<file path="src/rtl/data_buffer.sv">
// data_buffer -- shared byte FIFO between the AHB-lite register block and the
// USB RX/TX packet engines.
//
// Two producers share one write port (the USB RX engine wins over the host),
// and two consumers share one first-word-fall-through read port (a request
// from either consumer, or both together, pops exactly one entry). Occupancy
// is the difference of two pointers that are one bit wider than the entry
// address, so full and empty can be told apart without a separate flag.
//
// Ports
//   clk                   system clock, rising edge
//   n_rst                 asynchronous active-low reset
//   store_tx_data/tx_data host push request and byte
//   get_rx_data           host pop request
//   rx_data               head byte for the host (0 when empty)
//   store_rx_packet_data/rx_packet_data  USB RX engine push request and byte
//   get_tx_packet_data    USB TX engine pop request
//   tx_packet_data        head byte for the TX engine (0 when empty)
//   clear                 synchronous flush, overrides all pushes and pops
//   buffer_occupancy      number of bytes held, 0..DEPTH
module data_buffer #(
  parameter int DEPTH  = 64,
  parameter int ADDR_W = 6
) (
  input  logic              clk,
  input  logic              n_rst,
  input  logic              store_tx_data,
  input  logic [7:0]        tx_data,
  input  logic              get_rx_data,
  output logic [7:0]        rx_data,
  input  logic              store_rx_packet_data,
  input  logic [7:0]        rx_packet_data,
  input  logic              get_tx_packet_data,
  output logic [7:0]        tx_packet_data,
  input  logic              clear,
  output logic [ADDR_W:0]   buffer_occupancy
);

  localparam logic [ADDR_W:0] FULL_CNT = DEPTH[ADDR_W:0];

  logic [7:0]      mem_q [DEPTH];
  logic [ADDR_W:0] wptr_q, wptr_d;
  logic [ADDR_W:0] rptr_q, rptr_d;

  logic [ADDR_W:0] occ;
  logic            empty;
  logic            full;
  logic            push_ok;
  logic            pop_ok;
  logic [7:0]      push_byte;
  logic [7:0]      head;

  // Modulo-2^(ADDR_W+1) subtraction handles pointer wrap with no special case.
  assign occ   = wptr_q - rptr_q;
  assign empty = (occ == '0);
  assign full  = (occ == FULL_CNT);

  // Full/empty are judged on the pre-edge occupancy, so a push and a pop in
  // the same cycle are accepted independently against the current state.
  assign push_ok   = (store_rx_packet_data | store_tx_data) & ~full  & ~clear;
  assign pop_ok    = (get_rx_data | get_tx_packet_data)     & ~empty & ~clear;
  assign push_byte = store_rx_packet_data ? rx_packet_data : tx_data;

  // NOTE: every always_comb output gets a default first so no path leaves it
  // unassigned; otherwise synthesis infers a latch to hold the old value.
  always_comb begin
    wptr_d = wptr_q;
    rptr_d = rptr_q;
    if (clear) begin
      wptr_d = '0;
      rptr_d = '0;
    end else begin
      if (push_ok) wptr_d = wptr_q + 1'b1;
      if (pop_ok)  rptr_d = rptr_q + 1'b1;
    end
  end

  // NOTE: sequential state uses non-blocking assignments so every register
  // samples pre-edge values; blocking here would create order-dependent races.
  always_ff @(posedge clk or negedge n_rst) begin
    if (!n_rst) begin
      wptr_q <= '0;
      rptr_q <= '0;
    end else begin
      wptr_q <= wptr_d;
      rptr_q <= rptr_d;
    end
  end

  // NOTE: the storage array is reset to zero because reset must discard all
  // contents immediately; this forces flops rather than a RAM macro, which is
  // acceptable at this depth. clear, by contrast, only moves the pointers.
  always_ff @(posedge clk or negedge n_rst) begin
    if (!n_rst) begin
      for (int i = 0; i < DEPTH; i++) mem_q[i] <= '0;
    end else if (push_ok) begin
      mem_q[wptr_q[ADDR_W-1:0]] <= push_byte;
    end
  end

  // First-word fall-through: the head is visible before the pop strobe, and
  // forced to zero when empty so stale bytes never leak out.
  assign head             = empty ? 8'h00 : mem_q[rptr_q[ADDR_W-1:0]];
  assign rx_data          = head;
  assign tx_packet_data   = head;
  assign buffer_occupancy = occ;

endmodule

</file>
<file path="config.mk">
export PLATFORM = asap7
export DESIGN_NAME = data_buffer
export DESIGN_NICKNAME = d
export VERILOG_FILES = /design/src/rtl/data_buffer.sv
export SDC_FILE = /design/constraint.sdc
export NUM_CORES = 1
export LEC_CHECK = 0
export BUFFER_PORTS_ARGS = -buffer_cell BUFx2_ASAP7_75t_R
export CAP_MARGIN = 10
export CORE_MARGIN = 2
export CORE_UTILIZATION = 68
export CORNER = WC
export CTS_BUF_LIST = BUFx16f_ASAP7_75t_R
export CTS_CLUSTER_SIZE = 20
export DETAILED_ROUTE_END_ITERATION = 6
export PLACE_DENSITY = 0.9
export SYNTH_ARGS = -nofsm -noshare
export SYNTH_HDL_FRONTEND = slang
export SYNTH_SLANG_ARGS = --single-unit
</file>
<file path="constraint.sdc">
# times in ps, capacitances in fF
create_clock -name clk -period 2520 [get_ports clk]
set_clock_uncertainty 15 [all_clocks]
set_input_delay 504 -clock clk [delete_from_list [all_inputs] [get_ports clk]]
set_output_delay 504 -clock clk [all_outputs]
set_load 1 [all_outputs]
</file>
After elaboration in Yosys (flattened, before gate mapping). Cells that the tools add are included.

Flip-flop bits (word level): 526. Input bits: 23. Output and inout port bits: 23. Logic and storage cells: 100.

Add/sub/neg operators: 3. Magnitude comparators: 3. Eq/ne operators: 1. Muxes and demuxes: 12. Bitwise logic cells: 11. Reductions and logical operators: 4.

Operator list (count): bitwise mux 512 bit (1); binary-select mux 8 bit (select 6 bit) (1); demux 8 bit (select 6 bit) (1); two-way mux 8 bit (5); two-way mux 7 bit (4); adder 7 x 1 -> 7 bit (second input constant) (2); >= comparator 7 bit (second input constant) (2); NOT 6 -> 7 bit (2); == test 7 bit (second input constant) (1); logical NOT 7 bit (1); < comparator 7 x 1 -> 1 bit (second input constant) (1); subtractor 7 bit (1); AND 1 bit (4); nonzero test 2 bit (2); NOT 1 bit (3); bitwise OR 1 bit (2); logical AND 1 bit (1).

Logic depth before layout (Yosys ltp). Gate-level depths: netlist (run 1).

Word-level depth: 7. Depth in mapped cells: 17. Depth with buffers taken out: 11.

Least setup slack after synthesis (run 1). OpenSTA, ideal clock, no wires.

Kind: flip-flop to output port. Start point: register rptr_q[0]. End point: output port tx_packet_data[6]. Arrival time: 755.2 ps. Data required time: 2001.0 ps. Setup slack: 1245.8 ps. Stages on the path, launching flop included: 16. Buffers on the path: 6. Cell sequence: DFFASRHQNx1 -> BUFx3 -> INVx3 -> BUFx2 -> BUFx2 -> NAND2x1 -> FAx1 -> XNOR2x2 -> XNOR2x2 -> OR5x1 -> AOI211x1 -> BUFx2 -> AND2x2 -> BUFx2 -> AOI211x1 -> BUFx2.

Elaborated cells between the ends (all ways): 7. Those cells by class: add/sub: 1; mux: 4; bitwise: 1; reduce/logical: 1.

RTL lines: start, declared (line 43) `logic [ADDR_W:0] rptr_q, rptr_d;`; start signal, assigned (line 86) `rptr_q <= rptr_d;`; subtractor 7 bit (line 54) `assign occ = wptr_q - rptr_q;`; via buffer_occupancy[2] (line 36) `output logic [ADDR_W:0] buffer_occupancy`; logical NOT 7 bit (line 55) `assign empty = (occ == '0);`; two-way mux 8 bit (line 103) `assign head = empty ? 8'h00 : mem_q[rptr_q[ADDR_W-1:0]];`; end, declared (line 34) `output logic [7:0] tx_packet_data,`.

The timed path passes the listed nets, and every way through them passes these cells. The select of a mux whose other input is x is not followed.

Final worst setup path (run 1).
Start point: register rptr_q[1]. End point: output port rx_data[6].

Word-level cells in the longest chain between the ends: 5. Elaborated cells between the ends (all ways): 7. Those cells by class: add/sub: 1; mux: 4; bitwise: 1; reduce/logical: 1.

Ends and longest elaborated chain: NOT 6 -> 7 bit (implied by the code) (line 103); binary-select mux 8 bit (select 6 bit) (line 103); two-way mux 8 bit (implied by the code) (2 in series) (line 103); two-way mux 8 bit (*) (line 103); end, declared (line 30) `output logic [7:0] rx_data,`.

Mark *: on every way between the ends. The rest lies on a longest branch, timed or not. The select of a mux whose other input is x is not followed.

==> metrics.txt, run 1 <==
# TYPE chip_impl_metric gauge
chip_impl_metric{name="start_util",unit="%"} 69.1
chip_impl_metric{name="worstSkewPairLatency",unit="ps"} 115
chip_impl_metric{name="wirelength_m2",unit="um"} 2930
chip_impl_metric{name="die_area",unit="um2"} 881
chip_impl_metric{name="via_count_of_the_first_global_routing_pass",unit=""} 28800
chip_impl_metric{name="buffer_ports.inserted",unit=""} 45
chip_impl_metric{name="grt_pass1_wl",unit="um"} 17300
chip_impl_metric{name="1st_iter_drt_viols",unit=""} 1453
chip_impl_info{name="timing.setup.critical_path_class",value="register to primary output"} 1
chip_impl_info{name="yosysTopAreaCell",value="DFFASRHQNx1"} 1
chip_impl_metric{name="cts.sinks",unit=""} 526
chip_impl_metric{name="synth_cells",unit=""} 2923
chip_impl_info{name="critical_path.endpoint_type",value="primary output"} 1
chip_impl_metric{name="period_share",unit="%"} 60.7
chip_impl_metric{name="antenna_diodes",unit=""} 0
chip_impl_metric{name="dpl.hpwl",unit="um"} 7190
chip_impl_info{name="cp-endpoint",value="rx_data[6]"} 1
chip_impl_metric{name="grt_max_degree",unit=""} 84
chip_impl_metric{name="nNetsFinal",unit=""} 3191
chip_impl_metric{name="length_of_routed_m3_wiring",unit="um"} 5790
chip_impl_metric{name="max_freq",unit="GHz"} 0.654
chip_impl_metric{name="finalWorstPathRequiredPeriod",unit="ps"} 1529
chip_impl_metric{name="route.final.wire_length",unit="um"} 11600
chip_impl_metric{name="power_switching",unit="uW"} 265
chip_impl_metric{name="chipWidth",unit="um"} 29.7
chip_impl_info{name="critical_path.reg2reg.startpoint",value="rptr_q[0]"} 1
chip_impl_metric{name="mappedNetlistArea",unit="um2"} 449
chip_impl_metric{name="design.portCount",unit=""} 46
chip_impl_info{name="rsz0062_at_grt",value="no"} 1
chip_impl_metric{name="fp.coreArea",unit="um2"} 650
chip_impl_metric{name="synth_top_area_share",unit="%"} 44.4
chip_impl_metric{name="drt_drc_violations_left",unit=""} 0
chip_impl_metric{name="place.detailed.instances",unit=""} 3371
chip_impl_metric{name="n_fill_cell",unit=""} 2945
chip_impl_metric{name="combinationalPowerShare",unit="%"} 43.8
chip_impl_metric{name="finish.instance_area",unit="um2"} 466
chip_impl_metric{name="sequentialPowerShare",unit="%"} 34.3
chip_impl_metric{name="routed_via_density",unit=""} 9.99
chip_impl_metric{name="post_cts.resized_instances",unit=""} 0
chip_impl_metric{name="worst_vdd_drop",unit="mV"} 1.38
chip_impl_metric{name="final-max-slew-violation-count",unit=""} 16
chip_impl_info{name="timing.hold.worst.class",value="register to register"} 1
chip_impl_metric{name="setup_total_negative_slack",unit="ps"} 0
chip_impl_metric{name="maxCapViolCount",unit=""} 0
chip_impl_info{name="clock_tree_from_tritoncts",value="built"} 1
chip_impl_metric{name="worst-path-max-fanout",unit=""} 64
chip_impl_metric{name="grt_util_all_layers",unit="%"} 15.0
chip_impl_metric{name="worst_slew_pin_slew",unit="ps"} 326
chip_impl_metric{name="route.detailed.wl_per_inst",unit="um"} 3.40
chip_impl_metric{name="r2r_cells",unit=""} 15
chip_impl_metric{name="wl_m4",unit="um"} 2490
chip_impl_metric{name="final_hold_viol_count",unit=""} 0
chip_impl_metric{name="layoutNonFillerInstCount",unit=""} 3412
chip_impl_metric{name="cts.repair_timing.setup_buffer_count",unit=""} 0
chip_impl_metric{name="power.share.switching",unit="%"} 44.0
chip_impl_metric{name="clk_transition_reported_paths",unit="ps"} 23
chip_impl_metric{name="power.density",unit="nW/um2"} 1290
chip_impl_metric{name="required",unit="ps"} 2001
chip_impl_metric{name="critical_path_arrival",unit="ps"} 1010
chip_impl_metric{name="final_setup_violations",unit=""} 0
chip_impl_metric{name="cts_inserted_buffers",unit=""} 30
chip_impl_metric{name="placement.cell_area",unit="um2"} 456
chip_impl_info{name="setup.worst_path.start",value="rptr_q[1]"} 1
chip_impl_metric{name="h-tree-depth",unit=""} 1
chip_impl_info{name="failed_checks",value="slew limit"} 1
chip_impl_metric{name="area_growth_from_synthesis_to_layout",unit="%"} 3.97
chip_impl_metric{name="synth-seq-area-share",unit="%"} 44.4
chip_impl_metric{name="vias",unit=""} 34100
chip_impl_metric{name="grt-ovfl-total",unit=""} 0
chip_impl_metric{name="floorplan.die.height",unit="um"} 29.7
chip_impl_metric{name="hold_buffers",unit=""} 0
chip_impl_metric{name="drive_gt1_share",unit="%"} 13.4
chip_impl_metric{name="floorplan.rows",unit=""} 94
chip_impl_metric{name="synth_cell_type_count",unit=""} 42
chip_impl_metric{name="max_slew_margin",unit="%"} -1.91
chip_impl_metric{name="syn_avg_cell_area",unit="um2"} 0.153
chip_impl_metric{name="final_antenna_net_count",unit=""} 0
chip_impl_info{name="synth_top_cells_by_area",value="DFFASRHQNx1, AOI22x1, AND3x1"} 1
chip_impl_info{name="cts-root-buf",value="BUFx16f"} 1
chip_impl_metric{name="power_frac_clock",unit="%"} 21.9
chip_impl_metric{name="power_report.internal_total",unit="uW"} 333
chip_impl_metric{name="ys.warnings.count",unit=""} 1
chip_impl_info{name="critical_path_launch_point_type",value="register"} 1
chip_impl_metric{name="gp_congestion",unit=""} 0.626
chip_impl_metric{name="ctsLongestPathBuffers",unit=""} 3
chip_impl_info{name="outcome",value="complete, but fails checks"} 1
chip_impl_metric{name="cellLeakagePower",unit="nW"} 4800
chip_impl_metric{name="first_pass_iters",unit=""} 6
chip_impl_metric{name="ys_ff_latch",unit=""} 526
chip_impl_metric{name="timing.reg2reg.setup_slack",unit="ps"} 1098
chip_impl_info{name="timing.rr.end",value="mem_q[364]"} 1
[how the worst min path moves through the flow]
stage                     from    endpoint  depth (start not counted)
floorplan           mem_q[499]  mem_q[499]                          1
global placement     mem_q[89]   mem_q[89]                          1
detailed placement  mem_q[410]  mem_q[410]                          1
CTS                 mem_q[280]  mem_q[280]                          1
global route        mem_q[229]  mem_q[229]                          1
finish               mem_q[90]   mem_q[90]                          1
[critical path, cell delays in order (launching register included)]
cell	delay, ps
DFFASRHQNx1	118
INVx5	91
BUFx5	117
AO211x2	82
AND3x1	41
XNOR2x2	62
AOI211x1	29
BUFx2	85
AND2x2	91
AOI211x1	50
BUFx2	51
[synth_stat cells]
master,count
OR2x2,20
TIEHIx1,1
AO211x2,18
INVx3,2
NAND2x1,83
XOR2x2,4
OR5x1,1
AOI21x1,11
AOI211x1,6
BUFx2,352
OA31x2,2
OA33x2,6
AND3x1,530
INVx1,60
AO21x1,264
NAND3x1,1
BUFx3,68
AO31x2,8
AND4x1,15
XNOR2x2,5
OA21x2,25
AND2x2,139
BUFx4,1
AO32x1,6
NOR2x1,21
FAx1,1
AND5x1,1
OA221x2,1
AOI221x1,5
AO22x1,11
OA22x2,2
AO221x1,125
NOR3x1,4
OAI22x1,1
DFFASRHQNx1,526
AO222x2,2
OR3x1,25
OA211x2,43
OR4x1,7
OAI21x1,12
AOI22x1,505
MAJx2,3
[cell usage in the layout (no fill, tap or decap), types with 2 or more instances in the layout]
cell	Yosys	layout
AND2x2	139	139
AND3x1	530	530
AND4x1	15	15
AO211x2	18	18
AO21x1	264	264
AO221x1	125	125
AO222x2	2	2
AO22x1	11	11
AO31x2	8	8
AO32x1	6	6
AOI211x1	6	6
AOI21x1	11	11
AOI221x1	5	5
AOI22x1	505	505
BUFx16f	0	31
BUFx2	352	72
BUFx3	68	18
BUFx5	0	14
BUFx6f	0	3
DFFASRHQNx1	526	526
INVx1	60	64
INVx2	0	4
INVx3	2	3
MAJx2	3	3
NAND2x1	83	82
NOR2x1	21	21
NOR3x1	4	4
OA211x2	43	43
OA21x2	25	25
OA22x2	2	2
OA31x2	2	2
OA33x2	6	6
OAI21x1	12	12
OR2x2	20	20
OR3x1	25	25
OR4x1	7	7
TIEHIx1	1	526
XNOR2x2	5	5
XOR2x2	4	4
[cell families (layout without fill, tap and decap cells)]
group | after synthesis | after routing | share of synthesized area [%]
flops | 526 | 526 | 44.4
simple gates | 847 | 847 | 16.7
fa+ha+maj | 4 | 4 | 0.133
other cells | 1 | 526 | 0.00975
xor+xnor | 9 | 9 | 0.322
buf+inv | 483 | 211 | 7.69
compound gates | 1053 | 1053 | 30.7
[layer usage]
layer | up-vias | track usage, % | part of all wire, %
M6 | 0 | 0 | 0.069
M2 | 18200 | 34.2 | 25
M4 | 411 | 5.91 | 21
M7 | - | 0 | 0
M5 | 10 | 2.67 | 3.4
M1 | 10800 | - | -
M3 | 4595 | 30.8 | 50
[state kept, by name (all words and copies together) (netlist names)]
register / flops
mem_q: 512
rptr_q: 7
wptr_q: 7
[power by group through the flow]
stage / Sequential, mW / Combinational (mW) / Clock [mW]
floorplan: 0.206 / 0.221 / 0
global placement: 0.210 / 0.253 / 0
detailed placement: 0.210 / 0.256 / 0
CTS: 0.207 / 0.257 / 0.131
global route: 0.207 / 0.269 / 0.137
finish: 0.207 / 0.264 / 0.132
[area by class of cell]
type / instances / area (um2) / share of cell area [%]
Clock buffer: 31 / 9.94 / 2.13
Clock inverter: 10 / 0.481 / 0.103
Inverter: 62 / 2.87 / 0.616
Multi-Input combinational cell: 1913 / 215 / 46.0
Sequential cell: 526 / 199 / 42.8
Tap cell: 236 / 6.88 / 1.48
Tie cell: 526 / 23.0 / 4.93
Timing Repair Buffer: 108 / 9.07 / 1.94
[through the flow]
step	setup WS (ps)	total power, mW	hold slack [ps]	util (%)
global route	982	0.613	68.2	71.8
CTS	1038	0.594	66.7	71.8
detailed placement	1166	0.466	66.7	70.2
floorplan	1246	0.427	63.0	-
global placement	1171	0.463	65.8	70.2
finish	991	0.603	66.6	71.8
Power figures use the tool's default switching activity.
==> inputs of run 2 (changes only) <==
--- a/config.mk
+++ b/config.mk
@@ -5,15 +5,16 @@
 export SDC_FILE = /design/constraint.sdc
 export NUM_CORES = 1
 export LEC_CHECK = 0
+export ABC_AREA = 1
 export BUFFER_PORTS_ARGS = -buffer_cell BUFx2_ASAP7_75t_R
 export CAP_MARGIN = 10
 export CORE_MARGIN = 2
-export CORE_UTILIZATION = 68
+export CORE_UTILIZATION = 64
 export CORNER = WC
 export CTS_BUF_LIST = BUFx16f_ASAP7_75t_R
 export CTS_CLUSTER_SIZE = 20
 export DETAILED_ROUTE_END_ITERATION = 6
-export PLACE_DENSITY = 0.9
+export PLACE_DENSITY = 0.86
 export SYNTH_ARGS = -nofsm -noshare
 export SYNTH_HDL_FRONTEND = slang
 export SYNTH_SLANG_ARGS = --single-unit
==> constraint.sdc (replaced) <==
# times in ps, capacitances in fF
create_clock -name clk -period 1410 [get_ports clk]
set_clock_uncertainty 15 [all_clocks]
set_input_delay 282 -clock clk [delete_from_list [all_inputs] [get_ports clk]]
set_output_delay 282 -clock clk [all_outputs]
set_load 1 [all_outputs]
==> metrics.txt, run 2 <==
# TYPE chip_impl_metric gauge
chip_impl_metric{name="finalWorstPathRequiredPeriod",unit="ps"} 1177
chip_impl_info{name="synth_top_cells_by_area",value="DFFASRHQNx1, NAND3x1, NAND2x2"} 1
chip_impl_metric{name="n_fill_cell",unit=""} 4044
chip_impl_metric{name="cts_inserted_buffers",unit=""} 31
chip_impl_metric{name="dpl.hpwl",unit="um"} 8000
chip_impl_metric{name="grt_max_degree",unit=""} 84
chip_impl_metric{name="drive_gt1_share",unit="%"} 18.6
chip_impl_metric{name="max_slew_margin",unit="%"} -29.8
chip_impl_info{name="rsz0062_at_grt",value="no"} 1
chip_impl_metric{name="h-tree-depth",unit=""} 1
chip_impl_metric{name="route.final.wire_length",unit="um"} 12200
chip_impl_metric{name="ys.warnings.count",unit=""} 1
chip_impl_info{name="ys_flop_type",value="DFFASRHQNx1"} 1
chip_impl_metric{name="p_total",unit="uW"} 917
chip_impl_metric{name="synth-seq-area-share",unit="%"} 34.4
chip_impl_info{name="outcome",value="complete, but fails checks"} 1
chip_impl_metric{name="multi_input_area",unit="um2"} 305
chip_impl_metric{name="antenna_diodes",unit=""} 0
chip_impl_metric{name="worst_slew_pin_slew",unit="ps"} 415
chip_impl_info{name="most_common_cell_in_the_netlist",value="OAI21x1"} 1
chip_impl_metric{name="synth_cells",unit=""} 3795
chip_impl_info{name="yosysTopAreaCell",value="DFFASRHQNx1"} 1
chip_impl_metric{name="ctsLongestPathBuffers",unit=""} 3
chip_impl_metric{name="final-max-slew-violation-count",unit=""} 58
chip_impl_metric{name="maxCapViolCount",unit=""} 0
chip_impl_metric{name="cellLeakagePower",unit="nW"} 5530
chip_impl_metric{name="period_share",unit="%"} 83.5
chip_impl_metric{name="chipWidth",unit="um"} 34.1
chip_impl_metric{name="drt_drc_violations_left",unit=""} 0
chip_impl_metric{name="floorplan.rows",unit=""} 110
chip_impl_metric{name="setup_total_negative_slack",unit="ps"} 0
chip_impl_metric{name="area_growth_from_synthesis_to_layout",unit="%"} 0.613
chip_impl_metric{name="worst-path-max-fanout",unit=""} 67
chip_impl_info{name="maxUsedRoutingLayer",value="M6"} 1
chip_impl_metric{name="route.detailed.wl_per_inst",unit="um"} 2.76
chip_impl_metric{name="floorplan.die.height",unit="um"} 34.1
chip_impl_metric{name="1st_iter_drt_viols",unit=""} 944
chip_impl_metric{name="syn_avg_cell_area",unit="um2"} 0.153
chip_impl_metric{name="nNetsFinal",unit=""} 4147
chip_impl_metric{name="final_hold_viol_count",unit=""} 0
chip_impl_metric{name="hold_buffers",unit=""} 0
chip_impl_metric{name="buffer_ports.inserted",unit=""} 45
chip_impl_metric{name="start_util",unit="%"} 65.0
chip_impl_metric{name="mappedNetlistArea",unit="um2"} 580
chip_impl_metric{name="first_pass_iters",unit=""} 6
chip_impl_metric{name="async_reset_ff_share",unit="%"} 100
chip_impl_metric{name="die_area",unit="um2"} 1160
chip_impl_info{name="clock_tree_from_tritoncts",value="built"} 1
chip_impl_metric{name="worst_vdd_drop",unit="mV"} 1.62
chip_impl_metric{name="critical-path-max-stage-delay",unit="ps"} 122
chip_impl_metric{name="critical_path_arrival",unit="ps"} 880
chip_impl_info{name="cts-root-buf",value="BUFx16f"} 1
chip_impl_metric{name="setup_ws",unit="ps"} 233
chip_impl_metric{name="max_freq",unit="GHz"} 0.849
chip_impl_metric{name="ys_ff_latch",unit=""} 526
chip_impl_metric{name="clk_transition_reported_paths",unit="ps"} 23
chip_impl_info{name="crit_path_cell_trace",value="BUFx6f > INVx2 > NOR2x1 > BUFx5 > AO22x1 > AOI211x1 > OAI21x1 > AOI21x1 > OAI21x1 > AOI21x1 > BUFx2"} 1
chip_impl_metric{name="via_count_of_the_first_global_routing_pass",unit=""} 32100
chip_impl_info{name="worst_path_max_delay_cell",value="INVx2"} 1
chip_impl_metric{name="area.sequential",unit="um2"} 199
chip_impl_metric{name="grt_util_all_layers",unit="%"} 12.4
chip_impl_info{name="reg.largest.list",value="mem_q x512, rptr_q x7, wptr_q x7"} 1
chip_impl_metric{name="cts.sinks",unit=""} 526
chip_impl_info{name="top_register",value="mem_q"} 1
chip_impl_info{name="critical_path.endpoint_type",value="primary output"} 1
chip_impl_metric{name="largest_register_ff_count",unit=""} 512
chip_impl_metric{name="design.portCount",unit=""} 46
chip_impl_metric{name="post_cts.resized_instances",unit=""} 0
chip_impl_metric{name="fp.coreArea",unit="um2"} 892
chip_impl_metric{name="final_setup_violations",unit=""} 0
chip_impl_info{name="layout.cells.most_common",value="OAI21x1"} 1
chip_impl_metric{name="required",unit="ps"} 1113
chip_impl_metric{name="synth_top_area_share",unit="%"} 34.4
chip_impl_metric{name="vias",unit=""} 36100
chip_impl_info{name="timing.setup.critical_path_class",value="register to primary output"} 1
chip_impl_metric{name="length_of_routed_m3_wiring",unit="um"} 6310
chip_impl_metric{name="detailedPlace.worstSlack",unit="ps"} 393
chip_impl_info{name="timing.hold.worst.class",value="register to register"} 1
chip_impl_metric{name="cts.repair_timing.setup_buffer_count",unit=""} 0
chip_impl_metric{name="grt_pass1_wl",unit="um"} 18600
chip_impl_metric{name="gp_congestion",unit=""} 0.612
chip_impl_metric{name="worstSkewPairLatency",unit="ps"} 118
chip_impl_info{name="final_cell_mix",value="OAI21x1, INVx1, DFFASRHQNx1, TIEHIx1, NAND3x1"} 1
chip_impl_info{name="yosys-top-cells-count",value="OAI21x1, INVx1, DFFASRHQNx1"} 1
chip_impl_metric{name="grt-ovfl-total",unit=""} 0
chip_impl_metric{name="routed_via_density",unit=""} 8.18
chip_impl_metric{name="wirelength_m2",unit="um"} 3820
chip_impl_metric{name="synth_cell_type_count",unit=""} 34
chip_impl_metric{name="final_antenna_net_count",unit=""} 0
chip_impl_info{name="critical_path_launch_point_type",value="register"} 1
chip_impl_info{name="failed_checks",value="slew limit"} 1
chip_impl_metric{name="wl_m4",unit="um"} 1830
chip_impl_metric{name="power.density",unit="nW/um2"} 1570
## run 2: changes by cell type in the layout (fill, tap and decap cells not counted), sizes merged, moves of 88 or more
cell	previous run	this run
NAND3	1	516
INV	72	628
NAND2	83	547
AND3	530	17
AO221	125	0
AOI211	6	94
OAI21	12	612
AOI22	505	10
## run 2: through the flow
| step | hold slack, ps | instances | cell area [um2] | util [%] |
|---|---|---|---|---|
| 2_1_floorplan | 77.8 | 4320 | 603 | - |
| 5_1_grt | 86.7 | 4418 | 584 | 65.4 |
| 6_report | 82.8 | 4418 | 584 | 65.4 |
| 3_5_place_dp | 82.7 | 4366 | 572 | 64.2 |
| 3_3_place_gp | 81.7 | 4366 | 572 | 64.2 |
| 4_1_cts | 82.8 | 4418 | 584 | 65.4 |
## run 2: area by class of cell
class,count,share of cell area [%]
clock buffers,31,1.70
clock inverters,21,0.197
inverters,607,4.59
multi-input cells,2319,52.2
flip-flops and latches,526,34.2
well taps,276,1.38
tie cells,526,3.94
repair buffers,112,1.81
## run 2: kinds of logic after synthesis
family / share of synthesized area (%)
compound gates: 22.2
xor+xnor: 0.390
fa+ha+maj: 0.0578
buf+inv: 13.1
flops: 34.4
other cells: 0.00754
simple gates: 29.8
## run 2: where the power goes
part,internal [mW],total [mW],switching (mW)
Sequential,0.242,0.261,0.0181
Clock,0.121,0.244,0.123
Combinational,0.132,0.412,0.275
Total,0.495,0.917,0.417
## run 2: worst max-delay path: cells and delay by family (launching register included)
kind / cells / cell delay [ps]
buf+inv: 4 / 335
compound gates: 6 / 231
flops: 1 / 95
simple gates: 1 / 48
## run 2: final timing paths
check | startpoint | slack, ps | endpoint | cells after the start
setup / recovery | rptr_q[1] | 233 | rx_data[2] | 11
hold / removal | mem_q[399] | 83 | mem_q[399] | 3
setup reg to reg | rptr_q[4] | 374 | mem_q[209] | 11
hold reg to reg | mem_q[399] | 83 | mem_q[399] | 3
max in group asynchronous | n_rst | 820 | mem_q[194] | 3
min in group asynchronous | n_rst | 175 | mem_q[506] | 1
## run 2: metal layers
layer  up-vias  global-route usage, %
M2       20500                   29.5
M5           2                   1.59
M7           -                      0
M3        3036                   26.2
M1       12400                      -
M6           0                      0
M4         200                   3.12
==> inputs of run 3 (changes only) <==
--- a/config.mk
+++ b/config.mk
@@ -5,7 +5,7 @@
 export SDC_FILE = /design/constraint.sdc
 export NUM_CORES = 1
 export LEC_CHECK = 0
-export ABC_AREA = 1
+export ABC_AREA = 0
 export BUFFER_PORTS_ARGS = -buffer_cell BUFx2_ASAP7_75t_R
 export CAP_MARGIN = 10
 export CORE_MARGIN = 2
==> constraint.sdc (replaced) <==
# times in ps, capacitances in fF
create_clock -name clk -period 1170 [get_ports clk]
set_clock_uncertainty 15 [all_clocks]
set_input_delay 234 -clock clk [delete_from_list [all_inputs] [get_ports clk]]
set_output_delay 234 -clock clk [all_outputs]
set_load 1 [all_outputs]
==> metrics.txt, run 3 (same netlist as run 1, synthesis figures left out) <==
# TYPE chip_impl_metric gauge
chip_impl_metric{name="first_pass_iters",unit=""} 5
chip_impl_metric{name="final_hold_viol_count",unit=""} 0
chip_impl_metric{name="grt_max_degree",unit=""} 89
chip_impl_metric{name="worst-path-max-fanout",unit=""} 57
chip_impl_metric{name="worst_vdd_drop",unit="mV"} 3.76
chip_impl_info{name="worst_path_max_delay_cell",value="DFFASRHQNx1"} 1
chip_impl_metric{name="n_fill_cell",unit=""} 3262
chip_impl_metric{name="cts.sinks",unit=""} 526
chip_impl_metric{name="multi_input_area",unit="um2"} 215
chip_impl_metric{name="p_total",unit="mW"} 1.31
chip_impl_info{name="rsz0062_at_grt",value="no"} 1
chip_impl_info{name="crit_path_cell_trace",value="BUFx4f > NOR2x1 > BUFx3 > AO21x1 > AO221x1 > OA211x2 > AOI211x1 > OR4x1 > AND4x1 > BUFx2"} 1
chip_impl_metric{name="finalHoldWorstSlack",unit="ps"} 66.2
chip_impl_metric{name="clk_transition_reported_paths",unit="ps"} 25
chip_impl_info{name="clock_tree_from_tritoncts",value="built"} 1
chip_impl_metric{name="buffer_ports.inserted",unit=""} 45
chip_impl_metric{name="combinationalPowerShare",unit="%"} 44.0
chip_impl_metric{name="hold_buffers",unit=""} 0
chip_impl_metric{name="post_cts.resized_instances",unit=""} 0
chip_impl_metric{name="finalWorstPathRequiredPeriod",unit="ps"} 1147
chip_impl_metric{name="grt_pass1_wl",unit="um"} 17500
chip_impl_metric{name="power.share.switching",unit="%"} 44.2
chip_impl_metric{name="ctsLongestPathBuffers",unit=""} 3
chip_impl_metric{name="gp_congestion",unit=""} 0.607
chip_impl_metric{name="final_antenna_net_count",unit=""} 0
chip_impl_metric{name="max_freq",unit="GHz"} 0.872
chip_impl_metric{name="final_setup_violations",unit=""} 0
chip_impl_info{name="outcome",value="finished clean"} 1
chip_impl_metric{name="grt_util_all_layers",unit="%"} 14.5
chip_impl_info{name="top_register",value="mem_q"} 1
chip_impl_metric{name="chipWidth",unit="um"} 30.5
chip_impl_info{name="cts-root-buf",value="BUFx16f"} 1
chip_impl_metric{name="die_area",unit="um2"} 929
chip_impl_metric{name="route.detailed.wl_per_inst",unit="um"} 3.44
chip_impl_metric{name="critical-path-max-stage-delay",unit="ps"} 139
chip_impl_info{name="final_cell_mix",value="AND3x1, DFFASRHQNx1, TIEHIx1"} 1
chip_impl_metric{name="dpl.hpwl",unit="um"} 7260
chip_impl_metric{name="1st_iter_drt_viols",unit=""} 1553
chip_impl_metric{name="cts.repair_timing.setup_buffer_count",unit=""} 0
chip_impl_metric{name="cts_inserted_buffers",unit=""} 31
chip_impl_metric{name="period_share",unit="%"} 98.0
chip_impl_metric{name="required",unit="ps"} 921
chip_impl_metric{name="setup_total_negative_slack",unit="ps"} 0
chip_impl_metric{name="worstSkewPairLatency",unit="ps"} 121
chip_impl_info{name="layout.cells.most_common",value="AND3x1"} 1
chip_impl_metric{name="grt-ovfl-total",unit=""} 0
chip_impl_metric{name="route.final.wire_length",unit="um"} 11800
chip_impl_metric{name="area.sequential",unit="um2"} 199
chip_impl_info{name="timing.setup.critical_path_class",value="register to primary output"} 1
chip_impl_metric{name="final-max-slew-violation-count",unit=""} 0
chip_impl_info{name="timing.hold.worst.class",value="register to register"} 1
chip_impl_metric{name="largest_register_ff_count",unit=""} 512
chip_impl_metric{name="final_core_utilization",unit="%"} 67.9
chip_impl_metric{name="nNetsFinal",unit=""} 3213
chip_impl_metric{name="drive_gt1_share",unit="%"} 14.1
chip_impl_metric{name="critical_path_arrival",unit="ps"} 898
chip_impl_metric{name="floorplan.rows",unit=""} 97
chip_impl_metric{name="power_switching",unit="uW"} 580
chip_impl_metric{name="design.portCount",unit=""} 46
chip_impl_info{name="critical_path.endpoint_type",value="primary output"} 1
chip_impl_metric{name="maxCapViolCount",unit=""} 0
chip_impl_metric{name="max_slew_margin",unit="%"} 9.95
chip_impl_metric{name="antenna_diodes",unit=""} 0
chip_impl_metric{name="via_count_of_the_first_global_routing_pass",unit=""} 29000
chip_impl_metric{name="area_growth_from_synthesis_to_layout",unit="%"} 4.63
chip_impl_metric{name="detailedPlace.worstSlack",unit="ps"} 146
chip_impl_metric{name="power_report.internal_total",unit="uW"} 727
chip_impl_metric{name="setup_ws",unit="ps"} 23.1
chip_impl_metric{name="start_util",unit="%"} 64.9
chip_impl_metric{name="h-tree-depth",unit=""} 1
chip_impl_metric{name="power.density",unit="nW/um2"} 2800
chip_impl_metric{name="vias",unit=""} 34000
chip_impl_info{name="critical_path_launch_point_type",value="register"} 1
chip_impl_metric{name="fp.coreArea",unit="um2"} 692
chip_impl_metric{name="drt_drc_violations_left",unit=""} 0
chip_impl_metric{name="worst_slew_pin_slew",unit="ps"} 288
chip_impl_metric{name="cellLeakagePower",unit="nW"} 4880
chip_impl_metric{name="power_frac_clock",unit="%"} 22.2
chip_impl_info{name="reg.largest.list",value="mem_q x512, rptr_q x7, wptr_q x7"} 1
chip_impl_metric{name="sequentialPowerShare",unit="%"} 33.8
chip_impl_metric{name="floorplan.die.height",unit="um"} 30.5
chip_impl_metric{name="routed_via_density",unit=""} 9.90
run 3: cell count changes in the layout (fill, tap and decap cells not counted), sizes merged, moves of 56 or more:
cell | before | now
AND3 | 17 | 530
NAND3 | 516 | 1
NAND2 | 547 | 83
AOI22 | 10 | 505
AO221 | 0 | 125
AOI21 | 76 | 11
AO21 | 208 | 264
AND2 | 77 | 139
AO22 | 94 | 11
INV | 628 | 71
AOI211 | 94 | 6
OAI21 | 612 | 12
run 3: metal layers:
| layer | routed length [um] | GRT usage [%] | up-vias |
|---|---|---|---|
| M2 | 3110 | 34.0 | 18400 |
| M4 | 2410 | 4.41 | 303 |
| M6 | 8 | 0 | 0 |
| M7 | 0 | 0 | - |
| M1 | - | - | 10900 |
| M5 | 325 | 2.49 | 10 |
| M3 | 5970 | 30.2 | 4436 |
run 3: path summary, 6_finish.rpt:
kind	slack, ps	start	end	cells past startpoint
min reg2reg	66	mem_q[286]	mem_q[286]	1
max reg2reg	184	rptr_q[0]	mem_q[204]	12
min in group asynchronous	117	n_rst	mem_q[415]	1
min	66	mem_q[286]	mem_q[286]	1
max in group asynchronous	745	n_rst	mem_q[201]	2
max	23	rptr_q[1]	tx_packet_data[3]	10
run 3: power groups by stage:
| stage | sequential (mW) | clock, mW | combinational (mW) |
|---|---|---|---|
| 2_1_floorplan | 0.442 | 0 | 0.473 |
| 3_3_place_gp | 0.449 | 0 | 0.557 |
| 3_5_place_dp | 0.450 | 0 | 0.562 |
| 4_1_cts | 0.442 | 0.289 | 0.563 |
| 5_1_grt | 0.444 | 0.301 | 0.589 |
| 6_report | 0.443 | 0.292 | 0.577 |
run 3: final cells by class:
class / instances / area share [%]
clock buffer: 31 / 2.12
clock inverter: 10 / 0.208
inverter: 62 / 0.615
multi-input combinational: 1913 / 45.8
sequential: 526 / 42.5
tap: 243 / 1.51
tie: 526 / 4.90
timing repair buffer: 129 / 2.42
run 3: worst max-delay path, delay by kind of cell, from the launching register on:
family	cells	cell delay, ps
flops	1	139
compound gates	4	191
buf+inv	3	237
simple gates	3	186
run 3: metrics by stage:
step / cells / instance area, um2
3_3_place_gp: 3399 / 458
2_1_floorplan: 3448 / 472
4_1_cts: 3440 / 469
5_1_grt: 3440 / 469
3_5_place_dp: 3399 / 458
6_report: 3440 / 469
